This design was run with a modified .lib file in place of the original IHP SG13G2 PDK's. Gate delays, capacitances and power were changed (see the excerpt below), so these are not the results of the original IHP SG13G2. The PDK's .lef, .gds and wire RC files are unchanged.

==> src/rtl/riscv_multi_ctrl.sv <==
//==============================================================================
// Module      : riscv_multi_ctrl
// Description : Multi-cycle RV32I subset control unit (Moore FSM plus ALU and
//               immediate decode) for lw/sw/R-type/I-type/beq/jal.
// Revision    : 1.0 - initial release
//==============================================================================
`timescale 1ns/1ps
`default_nettype none

module riscv_multi_ctrl #(
  parameter logic [3:0] RESET_STATE = 4'd0
) (
  input  logic       clk,
  input  logic       rst,
  input  logic [6:0] op,
  input  logic [2:0] funct3,
  input  logic       funct7b5,
  input  logic       zero,
  output logic       pc_we,
  output logic       adr_src,
  output logic       mem_we,
  output logic       ir_we,
  output logic       reg_we,
  output logic [1:0] res_src,
  output logic [1:0] alu_src_a,
  output logic [1:0] alu_src_b,
  output logic [1:0] imm_src,
  output logic [2:0] alu_ctrl,
  output logic       retire,
  output logic       err,
  output logic [3:0] state
);

  typedef enum logic [3:0] {
    S_FETCH    = 4'd0,
    S_DECODE   = 4'd1,
    S_MEMADR   = 4'd2,
    S_MEMREAD  = 4'd3,
    S_MEMWB    = 4'd4,
    S_MEMWRITE = 4'd5,
    S_EXECR    = 4'd6,
    S_EXECI    = 4'd7,
    S_ALUWB    = 4'd8,
    S_BEQ      = 4'd9,
    S_JAL      = 4'd10,
    S_ERROR    = 4'd15
  } state_t;

  localparam logic [2:0] c_alu_add = 3'b000;
  localparam logic [2:0] c_alu_sub = 3'b001;
  localparam logic [2:0] c_alu_and = 3'b010;
  localparam logic [2:0] c_alu_or  = 3'b011;
  localparam logic [2:0] c_alu_slt = 3'b101;

  localparam logic [6:0] c_op_load   = 7'b0000011;
  localparam logic [6:0] c_op_store  = 7'b0100011;
  localparam logic [6:0] c_op_rtype  = 7'b0110011;
  localparam logic [6:0] c_op_itype  = 7'b0010011;
  localparam logic [6:0] c_op_branch = 7'b1100011;
  localparam logic [6:0] c_op_jal    = 7'b1101111;

  state_t     r_state;
  state_t     w_next;
  logic       r_err;

  logic       w_pc_we;
  logic       w_adr_src;
  logic       w_mem_we;
  logic       w_ir_we;
  logic       w_reg_we;
  logic [1:0] w_res_src;
  logic [1:0] w_alu_src_a;
  logic [1:0] w_alu_src_b;
  logic [2:0] w_alu_ctrl;
  logic       w_retire;
  logic [2:0] w_alu_dec;
  logic       w_alu_ok;

  always_ff @(posedge clk or posedge rst) begin
    if (rst) begin
      r_state <= state_t'(RESET_STATE);
      r_err   <= 1'b0;
    end else begin
      r_state <= w_next;
      if (w_next == S_ERROR)
        r_err <= 1'b1;
    end
  end

  // ALU decode; an unsupported funct3 diverts EXECR/EXECI to ERROR.
  always_comb begin
    w_alu_dec = c_alu_add;
    w_alu_ok  = 1'b1;
    case (funct3)
      3'b000:  w_alu_dec = (op[5] && funct7b5) ? c_alu_sub : c_alu_add;
      3'b010:  w_alu_dec = c_alu_slt;
      3'b110:  w_alu_dec = c_alu_or;
      3'b111:  w_alu_dec = c_alu_and;
      default: w_alu_ok  = 1'b0;
    endcase
  end

  always_comb begin
    w_next      = r_state;
    w_pc_we     = 1'b0;
    w_adr_src   = 1'b0;
    w_mem_we    = 1'b0;
    w_ir_we     = 1'b0;
    w_reg_we    = 1'b0;
    w_res_src   = 2'b00;
    w_alu_src_a = 2'b00;
    w_alu_src_b = 2'b00;
    w_alu_ctrl  = c_alu_add;
    w_retire    = 1'b0;
    case (r_state)
      S_FETCH: begin
        w_next      = S_DECODE;
        w_ir_we     = 1'b1;
        w_alu_src_b = 2'b10;
        w_res_src   = 2'b10;
        w_pc_we     = 1'b1;
      end
      S_DECODE: begin
        w_alu_src_a = 2'b01;
        w_alu_src_b = 2'b01;
        case (op)
          c_op_load, c_op_store: w_next = S_MEMADR;
          c_op_rtype:            w_next = S_EXECR;
          c_op_itype:            w_next = S_EXECI;
          c_op_branch:           w_next = S_BEQ;
          c_op_jal:              w_next = S_JAL;
          default:               w_next = S_ERROR;
        endcase
      end
      S_MEMADR: begin
        w_next      = op[5] ? S_MEMWRITE : S_MEMREAD;
        w_alu_src_a = 2'b10;
        w_alu_src_b = 2'b01;
      end
      S_MEMREAD: begin
        w_next    = S_MEMWB;
        w_adr_src = 1'b1;
      end
      S_MEMWB: begin
        w_next    = S_FETCH;
        w_res_src = 2'b01;
        w_reg_we  = 1'b1;
        w_retire  = 1'b1;
      end
      S_MEMWRITE: begin
        w_next    = S_FETCH;
        w_adr_src = 1'b1;
        w_mem_we  = 1'b1;
        w_retire  = 1'b1;
      end
      S_EXECR: begin
        w_next      = w_alu_ok ? S_ALUWB : S_ERROR;
        w_alu_src_a = 2'b10;
        w_alu_ctrl  = w_alu_dec;
      end
      S_EXECI: begin
        w_next      = w_alu_ok ? S_ALUWB : S_ERROR;
        w_alu_src_a = 2'b10;
        w_alu_src_b = 2'b01;
        w_alu_ctrl  = w_alu_dec;
      end
      S_ALUWB: begin
        w_next   = S_FETCH;
        w_reg_we = 1'b1;
        w_retire = 1'b1;
      end
      S_BEQ: begin
        w_next      = S_FETCH;
        w_alu_src_a = 2'b10;
        w_alu_ctrl  = c_alu_sub;
        w_pc_we     = zero;
        w_retire    = 1'b1;
      end
      S_JAL: begin
        w_next      = S_ALUWB;
        w_alu_src_a = 2'b01;
        w_alu_src_b = 2'b10;
        w_pc_we     = 1'b1;
      end
      S_ERROR: w_next = S_ERROR;
      default: w_next = S_ERROR;
    endcase
  end

  always_comb begin
    imm_src = 2'b00;
    case (op)
      c_op_store:  imm_src = 2'b01;
      c_op_branch: imm_src = 2'b10;
      c_op_jal:    imm_src = 2'b11;
      default:     imm_src = 2'b00;
    endcase
  end

  // Enables are gated by rst so nothing pulses while reset is held.
  assign pc_we     = w_pc_we  & ~rst;
  assign ir_we     = w_ir_we  & ~rst;
  assign mem_we    = w_mem_we & ~rst;
  assign reg_we    = w_reg_we & ~rst;
  assign retire    = w_retire & ~rst;
  assign adr_src   = w_adr_src;
  assign res_src   = w_res_src;
  assign alu_src_a = w_alu_src_a;
  assign alu_src_b = w_alu_src_b;
  assign alu_ctrl  = w_alu_ctrl;
  assign err       = r_err;
  assign state     = r_state;

endmodule

`default_nettype wire

==> config.mk <==
export PLATFORM = ihp-sg13g2
export DESIGN_NAME = riscv_multi_ctrl
export DESIGN_NICKNAME = d
export VERILOG_FILES = /design/src/rtl/riscv_multi_ctrl.sv
export SDC_FILE = /design/constraint.sdc
export NUM_CORES = 1
export LEC_CHECK = 0
export BUFFER_PORTS_ARGS = -buffer_cell sg13g2_buf_2
export CAP_MARGIN = 5
export CORE_AREA = 25 25 88 91
export DETAILED_ROUTE_END_ITERATION = 8
export DIE_AREA = 0 0 113 116
export GPL_ROUTABILITY_DRIVEN = 0
export LIB_FILES = /design/modified/sg13g2_stdcell_typ_1p20V_25C.lib
export SLEW_MARGIN = 20
export SYNTH_ARGS = -nofsm -noshare
export SYNTH_HDL_FRONTEND = slang
export SYNTH_SLANG_ARGS = --single-unit
==> constraint.sdc <==
create_clock -name clk -period 1.2 [get_ports clk]
set_input_delay 0.18 -clock clk [delete_from_list [all_inputs] [get_ports clk]]
set_output_delay 0.18 -clock clk [all_outputs]
set_load 0.01 [all_outputs]
==> ihp-sg13g2_excerpts/config.mk <==
# From ihp-sg13g2/config.mk (excerpt)
# A value set with ?= is a default, which the design's own settings replace.
export DONT_USE_CELLS += \
sg13g2_lgcp_1 \
sg13g2_sighold \
sg13g2_slgcp_1 \
sg13g2_dfrbp_2
export IO_PLACER_V ?= Metal2
export IO_PLACER_H ?= Metal3
export CORE_MARGIN ?= 17.5
export PLACE_DENSITY ?= 0.65
export MIN_ROUTING_LAYER    ?= Metal2
export MAX_ROUTING_LAYER    ?= Metal5
==> ihp-sg13g2_excerpts/tech.lef <==
# From ihp-sg13g2/lef/sg13g2_tech.lef (excerpt)
LAYER Metal1
  TYPE ROUTING ;
  DIRECTION HORIZONTAL ;
  PITCH 0.42 ;
  WIDTH 0.16 ;
END Metal1
LAYER Metal2
  TYPE ROUTING ;
  DIRECTION VERTICAL ;
  PITCH 0.48 ;
  WIDTH 0.20 ;
END Metal2
LAYER Metal3
  TYPE ROUTING ;
  DIRECTION HORIZONTAL ;
  PITCH 0.42 ;
  WIDTH 0.20 ;
END Metal3
LAYER Metal4
  TYPE ROUTING ;
  DIRECTION VERTICAL ;
  PITCH 0.48 ;
  WIDTH 0.20 ;
END Metal4
LAYER Metal5
  TYPE ROUTING ;
  DIRECTION HORIZONTAL ;
  PITCH 0.42 ;
  WIDTH 0.20 ;
END Metal5
# From ihp-sg13g2/lef/sg13g2_stdcell.lef (excerpt)
SITE CoreSite
  CLASS CORE ;
  SIZE 0.48 BY 3.78 ;
END CoreSite
==> ihp-sg13g2_excerpts/setRC.tcl <==
# From ihp-sg13g2/setRC.tcl (excerpt)
# Resistance in kohm and capacitance in pF, per um of wire. Final timing uses extracted values instead.
set_layer_rc -layer Metal2 -resistance 2.53519E-03 -capacitance 1.69121E-04
set_layer_rc -layer Metal3 -resistance 1.54329E-03 -capacitance 1.82832E-04
set_layer_rc -layer Metal4 -resistance 6.31424E-04 -capacitance 1.66454E-04
set_layer_rc -layer Metal5 -resistance 6.84051E-04 -capacitance 8.57431E-05
set_wire_rc -signal -resistance 2.07259E-03 -capacitance 1.73072E-04
set_wire_rc -clock -resistance 2.48603E-03 -capacitance 1.44812E-04
==> ihp-sg13g2_excerpts/modified/cells.lib <==
/* Modified .lib (not the original IHP SG13G2 values) */
/* An excerpt, not the whole library; the values are the modified ones that the flow read. Cells:
   for some kinds of gate, the type with the most total area after synthesis of run 1. Some cells of
   the worst setup path after synthesis of run 1 are included. Delay tables are given for some arcs
   of that path, cut to the rows and columns near its slews and loads. The other tables are samples,
   cut to their first index points. Everything else is left out. */
/* /design/modified/sg13g2_stdcell_typ_1p20V_25C.lib (modified) */
library (sg13g2_stdcell_typ_1p20V_25C) {
  delay_model : table_lookup;
  capacitive_load_unit (1,pf);
  leakage_power_unit : "1pW";
  time_unit : "1ns";
  voltage_unit : "1V";
  input_threshold_pct_fall : 50;
  input_threshold_pct_rise : 50;
  nom_voltage : 1.2;
  output_threshold_pct_fall : 50;
  output_threshold_pct_rise : 50;
  slew_lower_threshold_pct_fall : 20;
  slew_lower_threshold_pct_rise : 20;
  slew_upper_threshold_pct_fall : 80;
  slew_upper_threshold_pct_rise : 80;
  power_lut_template (POWER_7x7ds1) {
    variable_1 : input_transition_time;
    variable_2 : total_output_net_capacitance;
  }
  lu_table_template (TIMING_DELAY_7x7ds1) {
    variable_1 : input_net_transition;
    variable_2 : total_output_net_capacitance;
  }
  power_lut_template (passive_POWER_7x1ds1) {
    variable_1 : input_transition_time;
  }
  cell (sg13g2_a21oi_1) {
    area : 9.072;
    cell_leakage_power : 132.793;
    pin (Y) {
      direction : "output";
      function : "!((A1*A2)+B1)";
      max_capacitance : 0.3;
      timing () {
        related_pin : "A1";
        timing_sense : negative_unate;
        timing_type : combinational;
        cell_rise (TIMING_DELAY_7x7ds1) {
          index_1 ("0.0186, 0.0966");
          index_2 ("0.001, 0.0234, 0.039");
          values ( \
            "0.0647361, 0.24661, 0.370856", \
            "0.100254, 0.291404, 0.416234" \
          );
        }
      }
      internal_power () {
        related_pin : "B1";
        rise_power (POWER_7x7ds1) {
          index_1 ("0.0186, 0.0966");
          index_2 ("0.001, 0.0234, 0.039");
          values ( \
            "0.00242526, 0.00290915, 0.00286451", \
            "0.00236097, 0.00264001, 0.00269195" \
          );
        }
      }
    }
    pin (A1) {
      direction : "input";
      capacitance : 0.00443046;
      rise_capacitance : 0.0043893;
      fall_capacitance : 0.00447162;
    }
    pin (A2) {
      direction : "input";
      capacitance : 0.00448275;
      rise_capacitance : 0.00455086;
      fall_capacitance : 0.00441465;
    }
    pin (B1) {
      direction : "input";
      capacitance : 0.00423109;
      rise_capacitance : 0.00433474;
      fall_capacitance : 0.00412745;
    }
  }
  cell (sg13g2_and3_1) {
    area : 12.7008;
    cell_leakage_power : 108.53;
    pin (X) {
      direction : "output";
      function : "(A*B*C)";
      max_capacitance : 0.3;
      timing () {
        related_pin : "A";
        timing_sense : positive_unate;
        timing_type : combinational;
        cell_rise (TIMING_DELAY_7x7ds1) {
          index_1 ("0.0186, 0.0966, 0.174");
          index_2 ("0.001, 0.0234");
          values ( \
            "0.115073, 0.21185", \
            "0.155776, 0.253207", \
            "0.185407, 0.284803" \
          );
        }
      }
    }
    pin (A) {
      direction : "input";
      capacitance : 0.00329644;
      rise_capacitance : 0.00328718;
      fall_capacitance : 0.00330568;
    }
    pin (B) {
      direction : "input";
      capacitance : 0.00326873;
      rise_capacitance : 0.00332349;
      fall_capacitance : 0.00321398;
    }
    pin (C) {
      direction : "input";
      capacitance : 0.00327922;
      rise_capacitance : 0.00334959;
      fall_capacitance : 0.00320886;
    }
  }
  cell (sg13g2_buf_8) {
    area : 23.5872;
    cell_leakage_power : 651.129;
    pin (X) {
      direction : "output";
      function : "A";
      max_capacitance : 2.4;
      timing () {
        related_pin : "A";
        timing_sense : positive_unate;
        timing_type : combinational;
        cell_rise (TIMING_DELAY_7x7ds1) {
          index_1 ("0.0186, 0.0966, 0.174");
          index_2 ("0.001, 0.1872");
          values ( \
            "0.0860404, 0.198215", \
            "0.144265, 0.25825", \
            "0.182145, 0.299154" \
          );
        }
      }
    }
    pin (A) {
      direction : "input";
      capacitance : 0.00967933;
      rise_capacitance : 0.009841;
      fall_capacitance : 0.00951767;
    }
  }
  cell (sg13g2_dfrbpq_1) {
    area : 48.9888;
    cell_leakage_power : 561.568;
    pin (Q) {
      direction : "output";
      function : "IQ";
      max_capacitance : 0.3;
      timing () {
        related_pin : "CLK";
        timing_sense : non_unate;
        timing_type : rising_edge;
        cell_rise (TIMING_DELAY_7x7ds1) {
          index_1 ("0.0186, 0.0966");
          index_2 ("0.001, 0.0234, 0.039, 0.0648");
          values ( \
            "0.156312, 0.221556, 0.264872, 0.336742", \
            "0.193883, 0.259702, 0.303134, 0.374646" \
          );
        }
      }
    }
    pin (CLK) {
      direction : "input";
      capacitance : 0.00398834;
      rise_capacitance : 0.00427586;
      fall_capacitance : 0.00365289;
      internal_power () {
        rise_power (passive_POWER_7x1ds1) {
          index_1 ("0.0186, 0.0966, 0.174");
          values ( \
            "0.0186691, 0.0180162, 0.0180609" \
          );
        }
      }
    }
    pin (D) {
      direction : "input";
      capacitance : 0.00204425;
      rise_capacitance : 0.00202972;
      fall_capacitance : 0.0020588;
    }
    pin (RESET_B) {
      direction : "input";
      capacitance : 0.00732479;
      rise_capacitance : 0.00733909;
      fall_capacitance : 0.00731287;
    }
    ff (IQ,IQN) {
      clear : "RESET_B'";
      clocked_on : "CLK";
      next_state : "D";
    }
  }
  cell (sg13g2_inv_1) {
    area : 5.4432;
    cell_leakage_power : 39.062;
    pin (Y) {
      direction : "output";
      function : "!(A)";
      max_capacitance : 0.3;
      timing () {
        related_pin : "A";
        timing_sense : negative_unate;
        timing_type : combinational;
        cell_fall (TIMING_DELAY_7x7ds1) {
          index_1 ("0.0186, 0.0966, 0.174");
          index_2 ("0.001, 0.0234");
          values ( \
            "0.0288315, 0.104615", \
            "0.0575421, 0.170882", \
            "0.0730899, 0.220248" \
          );
        }
      }
    }
    pin (A) {
      direction : "input";
      capacitance : 0.0029248;
      rise_capacitance : 0.00297758;
      fall_capacitance : 0.00287202;
    }
  }
  cell (sg13g2_nand2b_1) {
    area : 9.072;
    cell_leakage_power : 92.605;
    pin (Y) {
      direction : "output";
      function : "!(!A_N*B)";
      max_capacitance : 0.3;
    }
    pin (A_N) {
      direction : "input";
      capacitance : 0.003296;
      rise_capacitance : 0.00333999;
      fall_capacitance : 0.00325202;
    }
    pin (B) {
      direction : "input";
      capacitance : 0.00444729;
      rise_capacitance : 0.00462125;
      fall_capacitance : 0.00427335;
    }
  }
  cell (sg13g2_nand3_1) {
    area : 9.072;
    pin (Y) {
      direction : "output";
      function : "!(A*B*C)";
      max_capacitance : 0.3;
      timing () {
        related_pin : "C";
        timing_sense : negative_unate;
        timing_type : combinational;
        cell_fall (TIMING_DELAY_7x7ds1) {
          index_1 ("0.174, 0.3294, 0.6408");
          index_2 ("0.001, 0.0234, 0.039");
          values ( \
            "0.137847, 0.345253, 0.475882", \
            "0.170084, 0.407692, 0.545847", \
            "0.212146, 0.511111, 0.665752" \
          );
        }
      }
    }
    pin (A) {
      direction : "input";
      capacitance : 0.00423326;
      rise_capacitance : 0.00428614;
      fall_capacitance : 0.00418039;
    }
    pin (B) {
      direction : "input";
      capacitance : 0.00442395;
      rise_capacitance : 0.00457892;
      fall_capacitance : 0.00426898;
    }
    pin (C) {
      direction : "input";
      capacitance : 0.00437938;
      rise_capacitance : 0.00455737;
      fall_capacitance : 0.00420139;
    }
  }
  cell (sg13g2_nor2_1) {
    area : 7.2576;
    pin (Y) {
      direction : "output";
      function : "!(A+B)";
      max_capacitance : 0.3;
      timing () {
        related_pin : "B";
        timing_sense : negative_unate;
        timing_type : combinational;
        cell_rise (TIMING_DELAY_7x7ds1) {
          index_1 ("0.0966, 0.174, 0.3294");
          index_2 ("0.001, 0.0234");
          values ( \
            "0.0758138, 0.264144", \
            "0.0918765, 0.307384", \
            "0.113798, 0.383326" \
          );
        }
      }
    }
    pin (A) {
      direction : "input";
      capacitance : 0.00349678;
      rise_capacitance : 0.00346401;
      fall_capacitance : 0.00352956;
    }
    pin (B) {
      direction : "input";
      capacitance : 0.00335692;
      rise_capacitance : 0.00344169;
      fall_capacitance : 0.00327214;
    }
  }
  cell (sg13g2_nor3_1) {
    area : 9.072;
    cell_leakage_power : 92.2316;
    pin (Y) {
      direction : "output";
      function : "!(A+B+C)";
      max_capacitance : 0.3;
      internal_power () {
        related_pin : "C";
        rise_power (POWER_7x7ds1) {
          index_1 ("0.0186, 0.0966");
          index_2 ("0.001, 0.0234, 0.039");
          values ( \
            "0.0041062, 0.00455788, 0.00454898", \
            "0.00391959, 0.00426132, 0.00428217" \
          );
        }
      }
    }
    pin (A) {
      direction : "input";
      capacitance : 0.00346263;
      rise_capacitance : 0.00341565;
      fall_capacitance : 0.00350959;
    }
    pin (B) {
      direction : "input";
      capacitance : 0.0034756;
      rise_capacitance : 0.00346455;
      fall_capacitance : 0.00348666;
    }
    pin (C) {
      direction : "input";
      capacitance : 0.00333357;
      rise_capacitance : 0.00342261;
      fall_capacitance : 0.00324454;
    }
  }
  cell (sg13g2_o21ai_1) {
    area : 9.072;
    cell_leakage_power : 97.5128;
    pin (Y) {
      direction : "output";
      function : "!((A1+A2)*B1)";
      max_capacitance : 0.3;
      timing () {
        related_pin : "A1";
        timing_sense : negative_unate;
        timing_type : combinational;
        cell_rise (TIMING_DELAY_7x7ds1) {
          index_1 ("0.0186, 0.0966");
          index_2 ("0.001, 0.0234, 0.039");
          values ( \
            "0.0668415, 0.223627, 0.330984", \
            "0.0953483, 0.256032, 0.363672" \
          );
        }
      }
    }
    pin (A1) {
      direction : "input";
      capacitance : 0.00475389;
      rise_capacitance : 0.00488449;
      fall_capacitance : 0.00462328;
    }
    pin (A2) {
      direction : "input";
      capacitance : 0.00471025;
      rise_capacitance : 0.00497383;
      fall_capacitance : 0.00444666;
    }
    pin (B1) {
      direction : "input";
      capacitance : 0.00452558;
      rise_capacitance : 0.00465246;
      fall_capacitance : 0.00439869;
    }
  }
  cell (sg13g2_or2_1) {
    area : 9.072;
    cell_leakage_power : 130.98;
    pin (X) {
      direction : "output";
      function : "(A+B)";
      max_capacitance : 0.3;
      timing () {
        related_pin : "A";
        timing_sense : positive_unate;
        timing_type : combinational;
        cell_rise (TIMING_DELAY_7x7ds1) {
          index_1 ("0.0186, 0.0966");
          index_2 ("0.001, 0.0234");
          values ( \
            "0.0552394, 0.119894", \
            "0.0916598, 0.156827" \
          );
        }
      }
    }
    pin (A) {
      direction : "input";
      capacitance : 0.00353031;
      rise_capacitance : 0.0035168;
      fall_capacitance : 0.00354381;
    }
    pin (B) {
      direction : "input";
      capacitance : 0.00328488;
      rise_capacitance : 0.00335901;
      fall_capacitance : 0.00321074;
    }
  }
  cell (sg13g2_xnor2_1) {
    area : 14.5152;
    cell_leakage_power : 134.389;
    pin (Y) {
      direction : "output";
      function : "!(A^B)";
      max_capacitance : 0.3;
      timing () {
        related_pin : "A";
        timing_sense : non_unate;
        timing_type : combinational;
        cell_rise (TIMING_DELAY_7x7ds1) {
          index_1 ("0.0186, 0.0966");
          index_2 ("0.001, 0.0234");
          values ( \
            "0.0723468, 0.247932", \
            "0.108977, 0.290715" \
          );
        }
      }
    }
    pin (A) {
      direction : "input";
      capacitance : 0.00601532;
      rise_capacitance : 0.00605083;
      fall_capacitance : 0.0059798;
    }
    pin (B) {
      direction : "input";
      capacitance : 0.00544449;
      rise_capacitance : 0.00546728;
      fall_capacitance : 0.0054217;
    }
  }
}
The following results are with the modified .lib, not the original.
Word level (Yosys, flattened, before mapping)
Cells that the tools add are included.

Memory bits (read-only): 0. Input port bits: 14. Bits in writable memories: 0. Memories: 0. Logic and storage cells: 59. Output and inout port bits: 22. Register bits after elaboration: 5. Latch bits: 0.

Magnitude comparators: 0. Div/mod/pow operators: 0. Eq/ne operators: 20. Multiply operators: 0. Add/sub/neg operators: 0. Bitwise operators: 6. Multiplexer cells: 18. Reduce and logical (&&, ||, !) cells: 13. Shift-type cells: 0.

Operators with widths (number): 4-bit one-hot mux with 7 select lines (1); 4-bit one-hot mux with 5 select lines (1); 4-bit by 3-bit == test with 1-bit output, second input constant (4); 4-bit == test, second input constant (4); 7-bit by 6-bit == test with 1-bit output, second input constant (2); 7-bit == test, second input constant (2); 2-bit one-hot mux with 2 select lines (3); 3-bit one-hot mux with 4 select lines (1); 2-bit OR reduction (6); 4-bit OR reduction (3); 4-bit by 2-bit == test with 1-bit output, second input constant (2); 7-bit by 2-bit == test with 1-bit output, second input constant (1); 7-bit by 5-bit == test with 1-bit output, second input constant (1); 1-bit 2-to-1 mux (7); 3-bit == test, second input constant (2); 3-bit 2-to-1 mux (2); 2-bit one-hot mux with 3 select lines (1); 3-bit one-hot mux with 2 select lines (1); 1-bit bitwise AND (5); 4-bit by 1-bit == test with 1-bit output, second input constant (1); 4-bit zero test (1); 3-bit by 2-bit == test with 1-bit output, second input constant (1); 3-bit zero test (1); 3-bit OR reduction (1); 3 further kinds (3).

Logic depth before layout (Yosys ltp)
Gate-level depths: netlist of run 1.

Depth in word-level cells: 6. Gate-level depth with buffers: 5. Gate-level depth less buffers: 4.

Least setup slack after synthesis of run 1
No wires, ideal clock.

Kind: register to output. Start: register r_state[0], in the netlist state[0]. End: output alu_ctrl[0]. Setup slack: 0.039 ns. Arrival: 0.981 ns. Required time: 1.020 ns. Stages on the path, launching flop included: 5. Path buffers: 0. Cell sequence: dfrbpq_1 inv_1 nor2_1 nand3_1 nand2b_1.

Word-level cells in the longest chain between the ends: 3. Elaborated cells between the ends (all ways): 5. Those cells by class: 3 x eq/ne; 1 x mux; 1 x reduce/logical.

RTL lines: start: declaration (line 62) `state_t r_state;`; start signal: assignment (line 81) `r_state <= state_t'(RESET_STATE);`; start signal: assignment (line 84) `r_state <= w_next;`; 4-bit by 3-bit == test with 1-bit output (line 115) `case (r_state)`; 2-bit OR reduction (no line); 3-bit one-hot mux with 2 select lines (*) (line 115); end: declaration (line 28) `output logic [2:0] alu_ctrl,`.

Mark *: on every way between the ends. The rest lies on a longest branch, timed or not.

Worst setup path in the final report of run 1
Start: register r_state[2], in the netlist state[2]. End: output reg_we.

Word-level cells in the longest chain between the ends: 4. Elaborated cells between the ends (all ways): 5. Those cells by class: 2 x eq/ne; 1 x mux; 1 x bitwise; 1 x reduce/logical.

RTL lines: 4-bit == test or 4-bit by 3-bit == test with 1-bit output (tied branches) (line 115); 2-bit OR reduction (no line) (*); 1-bit 2-to-1 mux (*) (line 115); 1-bit bitwise AND (*) (line 204) `assign reg_we = w_reg_we & ~rst;`; end: declaration (line 23) `output logic reg_we,`.

Marks and branches as above.

Cells and area after synthesis of run 1, for the excerpt's cell types
Cells by type: dfrbpq_1 (number 5, total area 244.9 sq um); a21oi_1 (number 12, total area 108.9 sq um); nor3_1 (number 10, total area 90.7 sq um); nor2_1 (number 11, total area 79.8 sq um); buf_8 (number 3, total area 70.8 sq um); nand2b_1 (number 7, total area 63.5 sq um); inv_1 (number 9, total area 49.0 sq um); nand3_1 (number 5, total area 45.4 sq um); o21ai_1 (number 5, total area 45.4 sq um); and3_1 (number 2, total area 25.4 sq um); or2_1 (number 2, total area 18.1 sq um); xnor2_1 (number 1, total area 14.5 sq um); other types (14) (number 27, total area 293.9 sq um); all cells (number 99, total area 1150.3 sq um).

Worst setup path after synthesis of run 1, arc by arc
No wires, ideal clock.

Kind: register to output. Clock arrival at the launching flip-flop: 0.0000 ns.

Arc by arc: dfrbpq_1 (arc CLK -> Q, edge in and out rise -> rise, input slew 0.0000 ns, fanout 7, load capacitance 0.0362 pF, cell delay 0.2480 ns); inv_1 (arc A -> Y, edge in and out rise -> fall, input slew 0.1544 ns, fanout 5, load capacitance 0.0185 pF, cell delay 0.1776 ns); nor2_1 (arc B -> Y, edge in and out fall -> rise, input slew 0.1282 ns, fanout 3, load capacitance 0.0143 pF, cell delay 0.2010 ns); nand3_1 (arc C -> Y, edge in and out rise -> fall, input slew 0.1915 ns, fanout 2, load capacitance 0.0087 pF, cell delay 0.2137 ns); nand2b_1 (arc B -> Y, edge in and out fall -> rise, input slew 0.1565 ns, fanout 1, load capacitance 0.0100 pF, cell delay 0.1411 ns).

Arrival: 0.9813 ns. Required time: 1.0200 ns. Setup slack: 0.0387 ns.

The following results are with the modified .lib, not the original.
==> parameters.txt, run 1 <==
Parameter                              Value

Timing
  Minimum clock period ... between 1 and 1.5 ns
  Number of pins with negative max-slew slack in the final report ... 0
  Worst slew margin ... 0.891
  Maximum clock frequency ... 699 MHz
  Crit share post-route ... 1.19
  Pins over their fanout limit ... 0
  Setup slack after layout ... -0.230 ns
  Worst-case clock skew ... about 0.00025 ns
  Total count of hold-check failures in the final report ... 0
  Final setup violation count ... 17
  Worst Tran Pin Value ... 0.274 ns
  Unrepaired setup endpoints after global routing ... true

Placement
  Buffers added on ports ... 35
  Area after DPL ... ~0.0016 sq mm
  Sum of net half-perimeters after detailed placement ... about 3 mm

Cells and area
  Core Util, Final ... 0.478
  Final instance area ... about 0.0019 sq mm
  Area growth from synthesis to final layout ... 66.7%
  Flip-flop and latch area ... between 200 and 300 sq um
  Share of cells above drive strength 1 ... 0.456
  Multi-input gate area ... between 800 and 900 sq um
  Number of nets in the final layout ... 186
  Filler cells ... ~270
  Inserted Diodes ... 0

Drt
  Average vias per placed instance ... 5.40
  Total iterations of the first detailed-routing run ... 4
  Antenna violation net count after detailed routing ... 0
  Post-route DRC violation count ... 0
  Initial detailed-routing violation count ... 80
  Via count of the routed design ... between 900 and 1,000
  Overall routed net length ... 3.65 mm
  Wirelength per Cell ... 21.3 microns

Logic synthesis
  Number of synthesized register bits ... 5
  Parity-gate share of the synthesized area counting xor and xnor cells ... 0.0252
  Top post-synthesis cells by area ... sg13g2_dfrbpq_1 21%, sg13g2_a21oi_1 9.5%, sg13g2_nor3_1 7.9%
  Post-synthesis share of cell area spent on and, or, nand and nor gates ... 0.489
  Most instantiated flip-flop cell in the synthesis netlist ... sg13g2_dfrbpq_1
  Mux contribution to synthesized area ... 0
  Area share of the leading cell type in the synthesized netlist ... 0.213
  Avg Inst Size Synth ... between 10 and 15 sq um
  Total of warnings raised by yosys ... 1
  Synth Net Count ... roughly 110
  Area fraction in compound gates after synthesis ... 0.156
  Most area-hungry cell type in the Yosys netlist ... sg13g2_dfrbpq_1
  Area of the mapped netlist ... around 0.0012 sq mm
  Fraction of the yosys area taken by sequential cells ... 0.213
  Post-synth cell types ... 26
  Combinational family with the most area after synthesis ... simple AND/OR/NAND/NOR gates
  Gate count of the mapped netlist ... 99

Die
  Starting utilization of the core area ... 0.287
  # rows ... 17
  Area enclosed by the die boundary ... between 0.01 and 0.015 sq mm
  Floorplan die height ... 116 microns
  Die Width ... about 110 microns
  Core region area ... between 0.004 and 0.005 sq mm
  Top-Level Pins ... 36
  Number of tap cells inserted ... 0

GRT
  Metal3 Track Usage GR ... 0.0630
  Initial antenna violation count ... 0
  Via count of the first global-routing pass ... about 940
  Metal2 track demand over resource ... 0.0932
  GR Overflow Total ... 0
  Maximum number of pins on one net before global-route repair ... 8
  Most used routing layer ... Metal2
  Overall track demand over capacity in global routing ... 0.0384
  Metal4 routing resource usage after global routing ... 0
  Wire length of the first global-routing pass ... approximately 5.7 mm

Worst setup path
  Largest fanout of any net on the critical path ... 7
  Critical register-to-register path startpoint ... state[1]$_DFF_PP0_
  Cell at the slowest stage of the critical path ... sg13g2_dfrbpq_2
  Worst Path Class, Setup ... reg -> out
  Cells on worst reg2reg path ... 6
  Worst path max stage delay ... 0.25 ns
  Element type at the critical path start ... flop
  CP Launch Point ... state[2]$_DFF_PP0_
  Arr. time, crit path ... ~1.3 ns
  R2R setup slack ... -0.06 ns
  Required time worst endpoint ... 1.02 ns
  Worst flop-to-flop path endpoint ... err$_DFFE_PP0P_
  Chain of cells forming the critical path ... buf_8 -> xnor2_1 -> nor3_2 -> and2_1 -> buf_2
  Critical path capture point type ... output pin

CTS
  Number of clock sinks ... 5
  H-tree depth ... 1
  Clock transition time at the flip-flop clock pins of the worst setup and hold paths ... roughly 0.070 ns
  Clock latency at the later pin of the worst-skew pair ... around 0.24 ns
  Number of buffers created by CTS ... 3
  Clock tree from TritonCTS ... built
  Bufs on Longest Clock Path ... 2
  Root Buffer Master ... sg13g2_buf_2

Worst hold path
  Hold Startpoint ... op[1]
  Worst min-delay path category ... in -> reg
  Worst Hold End ... state[3]$_DFF_PP0_
  Worst hold path depth ... 4

Pwr
  PD cells ... ~290 mW/mm^2
  Pwr Total ... roughly 0.55 mW
  Reported leakage power ... about 94 nW
  Peak supply drop ... 3.22 mV

Outcome
  Violations in the final reports ... negative setup slack
  Run status ... complete, but fails checks

Run
  Number of max-cap violations ... 0
-- per-layer routing --
metal / up-vias / routed length, microns
Metal5: - / 0
Metal4: 0 / 31
Metal3: 13 / 1760
Metal2: 421 / 1860
Metal1: 489 / -
-- cells in the final DEF (no fill, tap or decap), drive strengths merged, types with 2 or more instances in the layout --
cell	count
buf	76
dfrbpq	5
nand2	8
nand2b	8
nor2b	2
nor4	2
nor2	11
and3	2
nand3b	3
o21ai	5
nand3	5
or2	2
and2	2
a21oi	12
inv	9
nor3	12
-- report_power, final --
part	internal, mW	total, mW	switching, mW
clock network	0.0999	0.153	0.0527
logic	0.0290	0.0627	0.0337
registers	0.338	0.338	0.000000000624
total	0.467	0.554	0.0863
-- kinds of logic after synthesis --
logic type | after synthesis
xor gates and xnor gates | 2
DFF | 5
buffers and inverters | 13
AOI/OAI and AO/OA | 19
and+or+nand+nor | 60
-- cells in the mapped netlist, drive strengths merged (3+ instances only) --
cell type / number
nor3: 12
o21ai: 5
nand3b: 3
nor2: 11
dfrbpq: 5
a21oi: 12
nand2: 8
nand2b: 8
nand3: 5
buf: 4
inv: 9
-- sequential cells by signal, indices dropped and copies added, names as in the netlist --
name and cells:
err 1, state 4
-- through the flow --
step	TNS [ns]	hold slack, ns	cells	setup slack, ns
final	-2.25	0.381	171	-0.230
after global routing	-4.16	0.396	171	-0.315
after CTS	-2.28	0.387	170	-0.226
after detailed placement	-0.269	0.376	156	-0.0627
after global placement	-0.0491	0.379	156	-0.0328
after floorplan	0	0.363	99	0.0387
-- worst max-delay path, delay by kind of cell, from the launching register on --
kind                   cells  cell delay [ns]
buffers and inverters      2             0.29
flip-flops                 1             0.25
XOR/XNOR                   1             0.14
AND/OR/NAND/NOR            2             0.32
-- timing repair --
item | 4_1_cts | 5_1_grt
hold endpoints to repair | 0 | 0
setup buffers | 10 | 2
hold buffers | 0 | 0
setup endpoints to repair | 17 | 22
resized for setup | 21 | 14
pin swaps | 12 | 6
-- area by class of cell --
class / count / share of cell area
clock buffer: 4 / 0.0218
inverter: 9 / 0.0303
multi-input combinational: 81 / 0.454
sequential: 5 / 0.132
timing repair buffer: 72 / 0.362
-- how the worst max path moves through the flow --
stage	depth (start not counted)	to
6_report	5	reg_we
5_1_grt	6	pc_we
4_1_cts	6	pc_we
3_5_place_dp	5	reg_we
3_3_place_gp	6	alu_ctrl[0]
2_1_floorplan	4	alu_ctrl[0]
Power figures use the tool's default switching activity.
==> run 2, diff against run 1 <==
- BUFFER_PORTS_ARGS: -buffer_cell sg13g2_buf_2 -> not set
- DONT_BUFFER_PORTS: not set -> 1
The following results are with the modified .lib, not the original.
==> run 2 against run 1 <==
Effect of this change:
- the flow still finishes with violations (negative setup slack)
- count of clock-buffer cells in the layout is the same
- critical path depth shrank 1
- critical endpoint is now ir_we
- power shrank 6.5%
==> parameters.txt, run 2 (synthesis results as in run 1) <==
Parameter                              Value

Outcome
  Run status ... complete, but fails checks
  Violations in the final reports ... negative setup slack

Timing
  Minimum clock period ... 1.32 ns (-0.107 ns)
  Worst-case clock skew ... 0.00535 ns (+0.00510 ns)
  Setup slack after layout ... -0.123 ns (+0.107 ns)
  Final setup violation count ... 14 (-3)
  Crit share post-route ... 1.10 (-0.0890)
  Unrepaired setup endpoints after global routing ... true
  Worst Tran Pin Value ... 0.297 ns (+0.0233 ns)
  Worst slew margin ... 0.882 (-0.00929)
  Number of pins with negative max-slew slack in the final report ... 0 (unchanged)
  Total count of hold-check failures in the final report ... 0 (unchanged)
  Pins over their fanout limit ... 0 (unchanged)
  Maximum clock frequency ... 756 MHz (+8.1%)
  Setup TNS ... -1.09 ns (+1.16 ns)

GRT
  Maximum number of pins on one net before global-route repair ... 9 (+1)
  Via count of the first global-routing pass ... 896 (-4.4%)
  Wire length of the first global-routing pass ... 5.60 mm (-2.1%)
  Initial antenna violation count ... 0 (unchanged)
  Overall track demand over capacity in global routing ... 0.0383 (-0.0000783)
  GR Overflow Total ... 0 (unchanged)

Drt
  Overall routed net length ... 3.56 mm (-2.4%)
  Wirelength per Cell ... 27.2 microns (+27%)
  Total iterations of the first detailed-routing run ... 4 (unchanged)
  Post-route DRC violation count ... 0 (unchanged)
  Average vias per placed instance ... 5.96 (+10%)
  Antenna violation net count after detailed routing ... 0 (unchanged)
  Initial detailed-routing violation count ... 68 (-15%)
  Via count of the routed design ... 781 (-15%)

Die
  Top-Level Pins ... 36 (unchanged)
  Starting utilization of the core area ... 0.287 (unchanged)
  Number of tap cells inserted ... 0 (unchanged)
  Die Width ... 113 microns (unchanged)
  Core region area ... 0.00401 sq mm (unchanged)
  Area enclosed by the die boundary ... 0.0131 sq mm (unchanged)
  # rows ... 17 (unchanged)
  Floorplan die height ... 116 microns (unchanged)

Worst setup path
  Largest fanout of any net on the critical path ... 6 (-1)
  Critical path capture point type ... output pin
  Worst Path Class, Setup ... reg -> out
  Element type at the critical path start ... flop
  Required time worst endpoint ... 1.02 ns (about the same)
  Arr. time, crit path ... 1.14 ns (-0.11 ns)

CTS
  H-tree depth ... 1 (unchanged)
  Root Buffer Master ... sg13g2_buf_2
  Number of clock sinks ... 5 (unchanged)
  Clock tree from TritonCTS ... built
  Clock transition time at the flip-flop clock pins of the worst setup and hold paths ... 0.07 ns (about the same)
  Hold-fix buffers at CTS ... 0 (unchanged)
  Number of buffers created by CTS ... 3 (unchanged)
  Clock latency at the later pin of the worst-skew pair ... 0.24 ns (about the same)
  Bufs on Longest Clock Path ... 2 (unchanged)

Cells and area
  Most common cell after layout, fill and taps aside ... sg13g2_buf_1
  Number of nets in the final layout ... 146 (-22%)
  Area growth from synthesis to final layout ... 43.4%
  Inserted Diodes ... 0 (unchanged)
  Share of cells above drive strength 1 ... 0.435 (-0.0210)
  Commonest cells after routing, fill and taps aside ... 20 x sg13g2_buf_1, 10 x sg13g2_nor3_2, 8 x sg13g2_nor2_2, 8 x sg13g2_buf_2, 7 x sg13g2_a21oi_1
  Max FFs per register ... 4 (unchanged)

Placement
  Sum of net half-perimeters after detailed placement ... 2.76 mm (-7.3%)
  Buffers added on ports ... 0 (-100%)
  Minimum setup slack after placement ... 0.00756 ns (+0.0702 ns)

Pwr
  PD cells ... 314 mW/mm^2 (+8.7%)
  Reported leakage power ... 99.9 nW (+6.4%)
  Pwr Total ... 0.518 mW (-6.5%)
  Internal power component ... 0.448 mW (-4.0%)
  Clock power share ... 0.295 (+0.019)
  Register share of total power ... 0.653 (+0.042)
  Net load switching power ... 0.0692 mW (-20%)
  Combinational share of power ... 0.052 (-0.061)
  Peak supply drop ... 2.26 mV (-30%)
  Switching fraction of total power ... 0.134 (-0.0222)

Run
  Number of max-cap violations ... 0 (unchanged)

Worst hold path
  Worst min-delay path category ... in -> reg
-- run 2: cell count changes in the layout (fill, tap and decap cells not counted), moves of 2 or more --
cell | previous run | this run
sg13g2_and2_2 | 0 | 2
sg13g2_inv_2 | 5 | 2
sg13g2_nor2_2 | 5 | 8
sg13g2_nor3_2 | 7 | 10
sg13g2_nor3_1 | 5 | 2
sg13g2_and2_1 | 2 | 0
sg13g2_buf_1 | 28 | 20
sg13g2_nor2_1 | 6 | 3
sg13g2_inv_1 | 4 | 6
sg13g2_buf_2 | 40 | 8
-- run 2: through the flow --
stage	hold slack (ns)	util	cell area [sq um]	instances
finish	0.210	0.411	1650	131
global route	0.227	0.411	1650	131
global placement	0.390	0.310	1240	117
floorplan	0.363	-	1150	99
detailed placement	0.390	0.310	1240	117
CTS	0.226	0.384	1540	127
-- run 2: critical path: stages, from the launching register on --
cell and delay, ns:
sg13g2_dfrbpq_2 0.24, sg13g2_buf_8 0.14, sg13g2_or2_2 0.16, sg13g2_nor3_2 0.16
sg13g2_and2_2 0.20
-- run 2: repair_timing --
item / in CTS / in global routing
setup endpoints to repair: 16 / 21
resized for setup: 41 / 15
setup buffers: 6 / 5
pin swaps: 14 / 13
-- run 2: layer usage --
metal | global-route usage | vias to the layer above | wire length (microns)
Metal5 | 0 | - | 0
Metal4 | 0 | 0 | 21
Metal2 | 0.0844 | 363 | 1700
Metal1 | - | 408 | -
Metal3 | 0.0697 | 10 | 1840
-- run 2: power groups by stage --
stage / combinational [mW] / clock (mW) / sequential, mW
3_5_place_dp: 0.0254 / 0 / 0.343
3_3_place_gp: 0.0243 / 0 / 0.343
4_1_cts: 0.0258 / 0.155 / 0.338
6_report: 0.0267 / 0.153 / 0.338
5_1_grt: 0.0295 / 0.169 / 0.337
2_1_floorplan: 0.0213 / 0 / 0.343
-- run 2: area by class of cell --
cell class	instances	area [sq um]
inverters	9	58.1
multi-input cells	81	929
flip-flops and latches	5	252
fillers	281	2360
clock buffers	4	41.7
repair buffers	32	368
-- run 2: path summary, 6_finish.rpt --
| check | from | end | slack, ns | cells past startpoint |
|---|---|---|---|---|
| worst max-delay path | state[3]$_DFF_PP0_ | ir_we | -0.12 | 4 |
| worst min-delay path | op[5] | state[1]$_DFF_PP0_ | 0.21 | 3 |
| worst max register to register | state[3]$_DFF_PP0_ | err$_DFFE_PP0P_ | 0.01 | 4 |
| worst min register to register | err$_DFFE_PP0P_ | err$_DFFE_PP0P_ | 0.46 | 2 |
| max in group asynchronous | rst | err$_DFFE_PP0P_ | 0.73 | 2 |
| min in group asynchronous | rst | state[0]$_DFF_PP0_ | 0.44 | 2 |
==> run 3, diff against run 2 <==
- PLACE_DENSITY: not set -> 0.55
The following results are with the modified .lib, not the original.
==> run 3 against run 2 <==
Effect of this change:
- the run still ends with negative setup slack unresolved
- critical path type unchanged
- count of clock-buffer cells in the layout unchanged
- hold slack improved by 0.0014 ns
- global-route usage about the same
- routed wire length is 4.0% higher
==> parameters.txt, run 3 (synthesis results as in run 1) <==
Parameter                              Value

Die
  Core region area ... 0.00401 sq mm (unchanged)
  Starting utilization of the core area ... 0.287 (unchanged)
  # rows ... 17 (unchanged)
  Floorplan die height ... 116 microns (unchanged)
  Die Width ... 113 microns (unchanged)
  Top-Level Pins ... 36 (unchanged)
  Area enclosed by the die boundary ... 0.0131 sq mm (unchanged)
  Number of tap cells inserted ... 0 (unchanged)

Drt
  Overall routed net length ... 3.71 mm (+4.0%)
  Initial detailed-routing violation count ... 79 (+16%)
  Average vias per placed instance ... 6.05 (+1.5%)
  Post-route DRC violation count ... 0 (unchanged)
  Wirelength per Cell ... 27.3 microns (+0.22%)
  Via count of the routed design ... 823 (+5.4%)
  Antenna violation net count after detailed routing ... 0 (unchanged)
  Total iterations of the first detailed-routing run ... 6 (+2)

Worst setup path
  Arr. time, crit path ... 1.21 ns (+0.07 ns)
  Worst Path Class, Setup ... reg -> out
  Largest fanout of any net on the critical path ... 6 (unchanged)
  R2R setup slack ... -0.12 ns (-0.13 ns)
  Critical register-to-register path startpoint ... state[3]$_DFF_PP0_
  Worst flop-to-flop path endpoint ... err$_DFFE_PP0P_
  Required time worst endpoint ... 1.02 ns (about the same)
  Worst path max stage delay ... 0.23 ns (about the same)
  Element type at the critical path start ... flop
  Cells on worst reg2reg path ... 6 (+2)
  Chain of cells forming the critical path ... buf_8 -> nand3_1 -> a21oi_2 -> nor2_2 -> nor3_2
  Cell at the slowest stage of the critical path ... sg13g2_dfrbpq_2
  Capturing instance or port of the critical path ... pc_we
  CP Launch Point ... state[3]$_DFF_PP0_
  Critical path capture point type ... output pin

Timing
  Worst slew margin ... 0.871 (-0.0106)
  Worst-case clock skew ... 0.00254 ns (-0.00281 ns)
  Crit share post-route ... 1.16 (+0.0535)
  Number of pins with negative max-slew slack in the final report ... 0 (unchanged)
  Setup TNS ... -1.62 ns (-0.529 ns)
  Unrepaired setup endpoints after global routing ... true
  Minimum hold slack ... 0.212 ns (+0.00144 ns)
  Total count of hold-check failures in the final report ... 0 (unchanged)
  Maximum clock frequency ... 721 MHz (-4.6%)
  Minimum clock period ... 1.39 ns (+0.0642 ns)
  Pins over their fanout limit ... 0 (unchanged)
  Final setup violation count ... 19 (+5)
  Worst Tran Pin Value ... 0.324 ns (+0.0267 ns)
  Setup slack after layout ... -0.188 ns (-0.0642 ns)

Outcome
  Violations in the final reports ... negative setup slack
  Run status ... complete, but fails checks

CTS
  Number of clock sinks ... 5 (unchanged)
  Root Buffer Master ... sg13g2_buf_2
  Hold-fix buffers at CTS ... 0 (unchanged)
  Number of buffers created by CTS ... 3 (unchanged)
  H-tree depth ... 1 (unchanged)
  Clock transition time at the flip-flop clock pins of the worst setup and hold paths ... 0.07 ns (about the same)
  Clock latency at the later pin of the worst-skew pair ... 0.25 ns (about the same)
  Clock tree from TritonCTS ... built
  Bufs on Longest Clock Path ... 2 (unchanged)

Cells and area
  Max FFs per register ... 4 (unchanged)
  Most common cell after layout, fill and taps aside ... sg13g2_buf_1
  Inserted Diodes ... 0 (unchanged)
  Area growth from synthesis to final layout ... 47.2%
  Share of cells above drive strength 1 ... 0.434 (-0.00129)
  Number of nets in the final layout ... 151 (+3.4%)
  Commonest cells after routing, fill and taps aside ... 21 x sg13g2_buf_1, 11 x sg13g2_buf_2, 10 x sg13g2_nor3_2

GRT
  Maximum number of pins on one net before global-route repair ... 9 (unchanged)
  GR Overflow Total ... 0 (unchanged)
  Via count of the first global-routing pass ... 791 (-12%)
  Initial antenna violation count ... 0 (unchanged)
  Overall track demand over capacity in global routing ... 0.0380 (-0.000313)
  Wire length of the first global-routing pass ... 5.49 mm (-2.1%)

Placement
  Buffers added on ports ... 0 (unchanged)
  Sum of net half-perimeters after detailed placement ... 2.76 mm (about the same)

Pwr
  Peak supply drop ... 2.07 mV (-8.4%)
  Reported leakage power ... 99.2 nW (-0.72%)
  PD cells ... 307 mW/mm^2 (-2.4%)

Worst hold path
  Worst min-delay path category ... in -> reg

Run
  Number of max-cap violations ... 0 (unchanged)
## run 3: changes by cell type in the layout (fill, tap and decap cells not counted), sizes merged
cell	change
buf	+5
## run 3: stage by stage
stage / utilization / instances / cell area, sq um / setup slack, ns / power (mW)
5_1_grt: 0.422 / 136 / 1690 / -0.272 / 0.532
3_5_place_dp: 0.313 / 118 / 1250 / -0.000446 / 0.368
2_1_floorplan: - / 99 / 1150 / 0.0387 / 0.364
3_3_place_gp: 0.313 / 118 / 1250 / 0.0179 / 0.367
6_report: 0.422 / 136 / 1690 / -0.188 / 0.519
4_1_cts: 0.398 / 132 / 1600 / -0.137 / 0.521
## run 3: metal layers
layer,vias up,GRT usage,routed length (microns)
Metal5,-,0,0
Metal4,0,0,82
Metal3,22,0.0529,1630
Metal2,386,0.104,2000
Metal1,415,-,-
## run 3: how the worst min path moves through the flow
stage                    start                  to  slack, ns  cells past startpoint
2_1_floorplan  err$_DFFE_PP0P_                 err       0.36                      0
3_3_place_gp   err$_DFFE_PP0P_                 err       0.39                      0
3_5_place_dp   err$_DFFE_PP0P_                 err       0.39                      0
4_1_cts                  op[5]  state[1]$_DFF_PP0_       0.18                      3
5_1_grt                  op[1]  state[3]$_DFF_PP0_       0.22                      3
6_report                 op[1]  state[3]$_DFF_PP0_       0.21                      3
## run 3: what timing repair did
action	4_1_cts	5_1_grt
cloned	0	0
gates resized for setup	47	14
endpoints found under the setup margin	15	20
setup buffers	10	6
pin swaps	7	12
## run 3: cell type report
type / count / area, sq um
fill: 272 / 2320
inverter: 9 / 63.5
sequential: 5 / 252
timing repair buffer: 37 / 414
clock buffer: 4 / 41.7
multi-input combinational: 81 / 922
## run 3: critical path: cells and delay by family (launching register included)
family	cells	cell delay (ns)
flip-flops	1	0.23
AND/OR/NAND/NOR	3	0.44
buffers and inverters	1	0.14
AO/OA/AOI/OAI	1	0.14
## run 3: power by group
group / internal [mW] / total [mW] / switching [mW]
logic: 0.0101 / 0.0271 / 0.0170
registers: 0.338 / 0.338 / 0.000000000802
clock network: 0.0999 / 0.153 / 0.0534
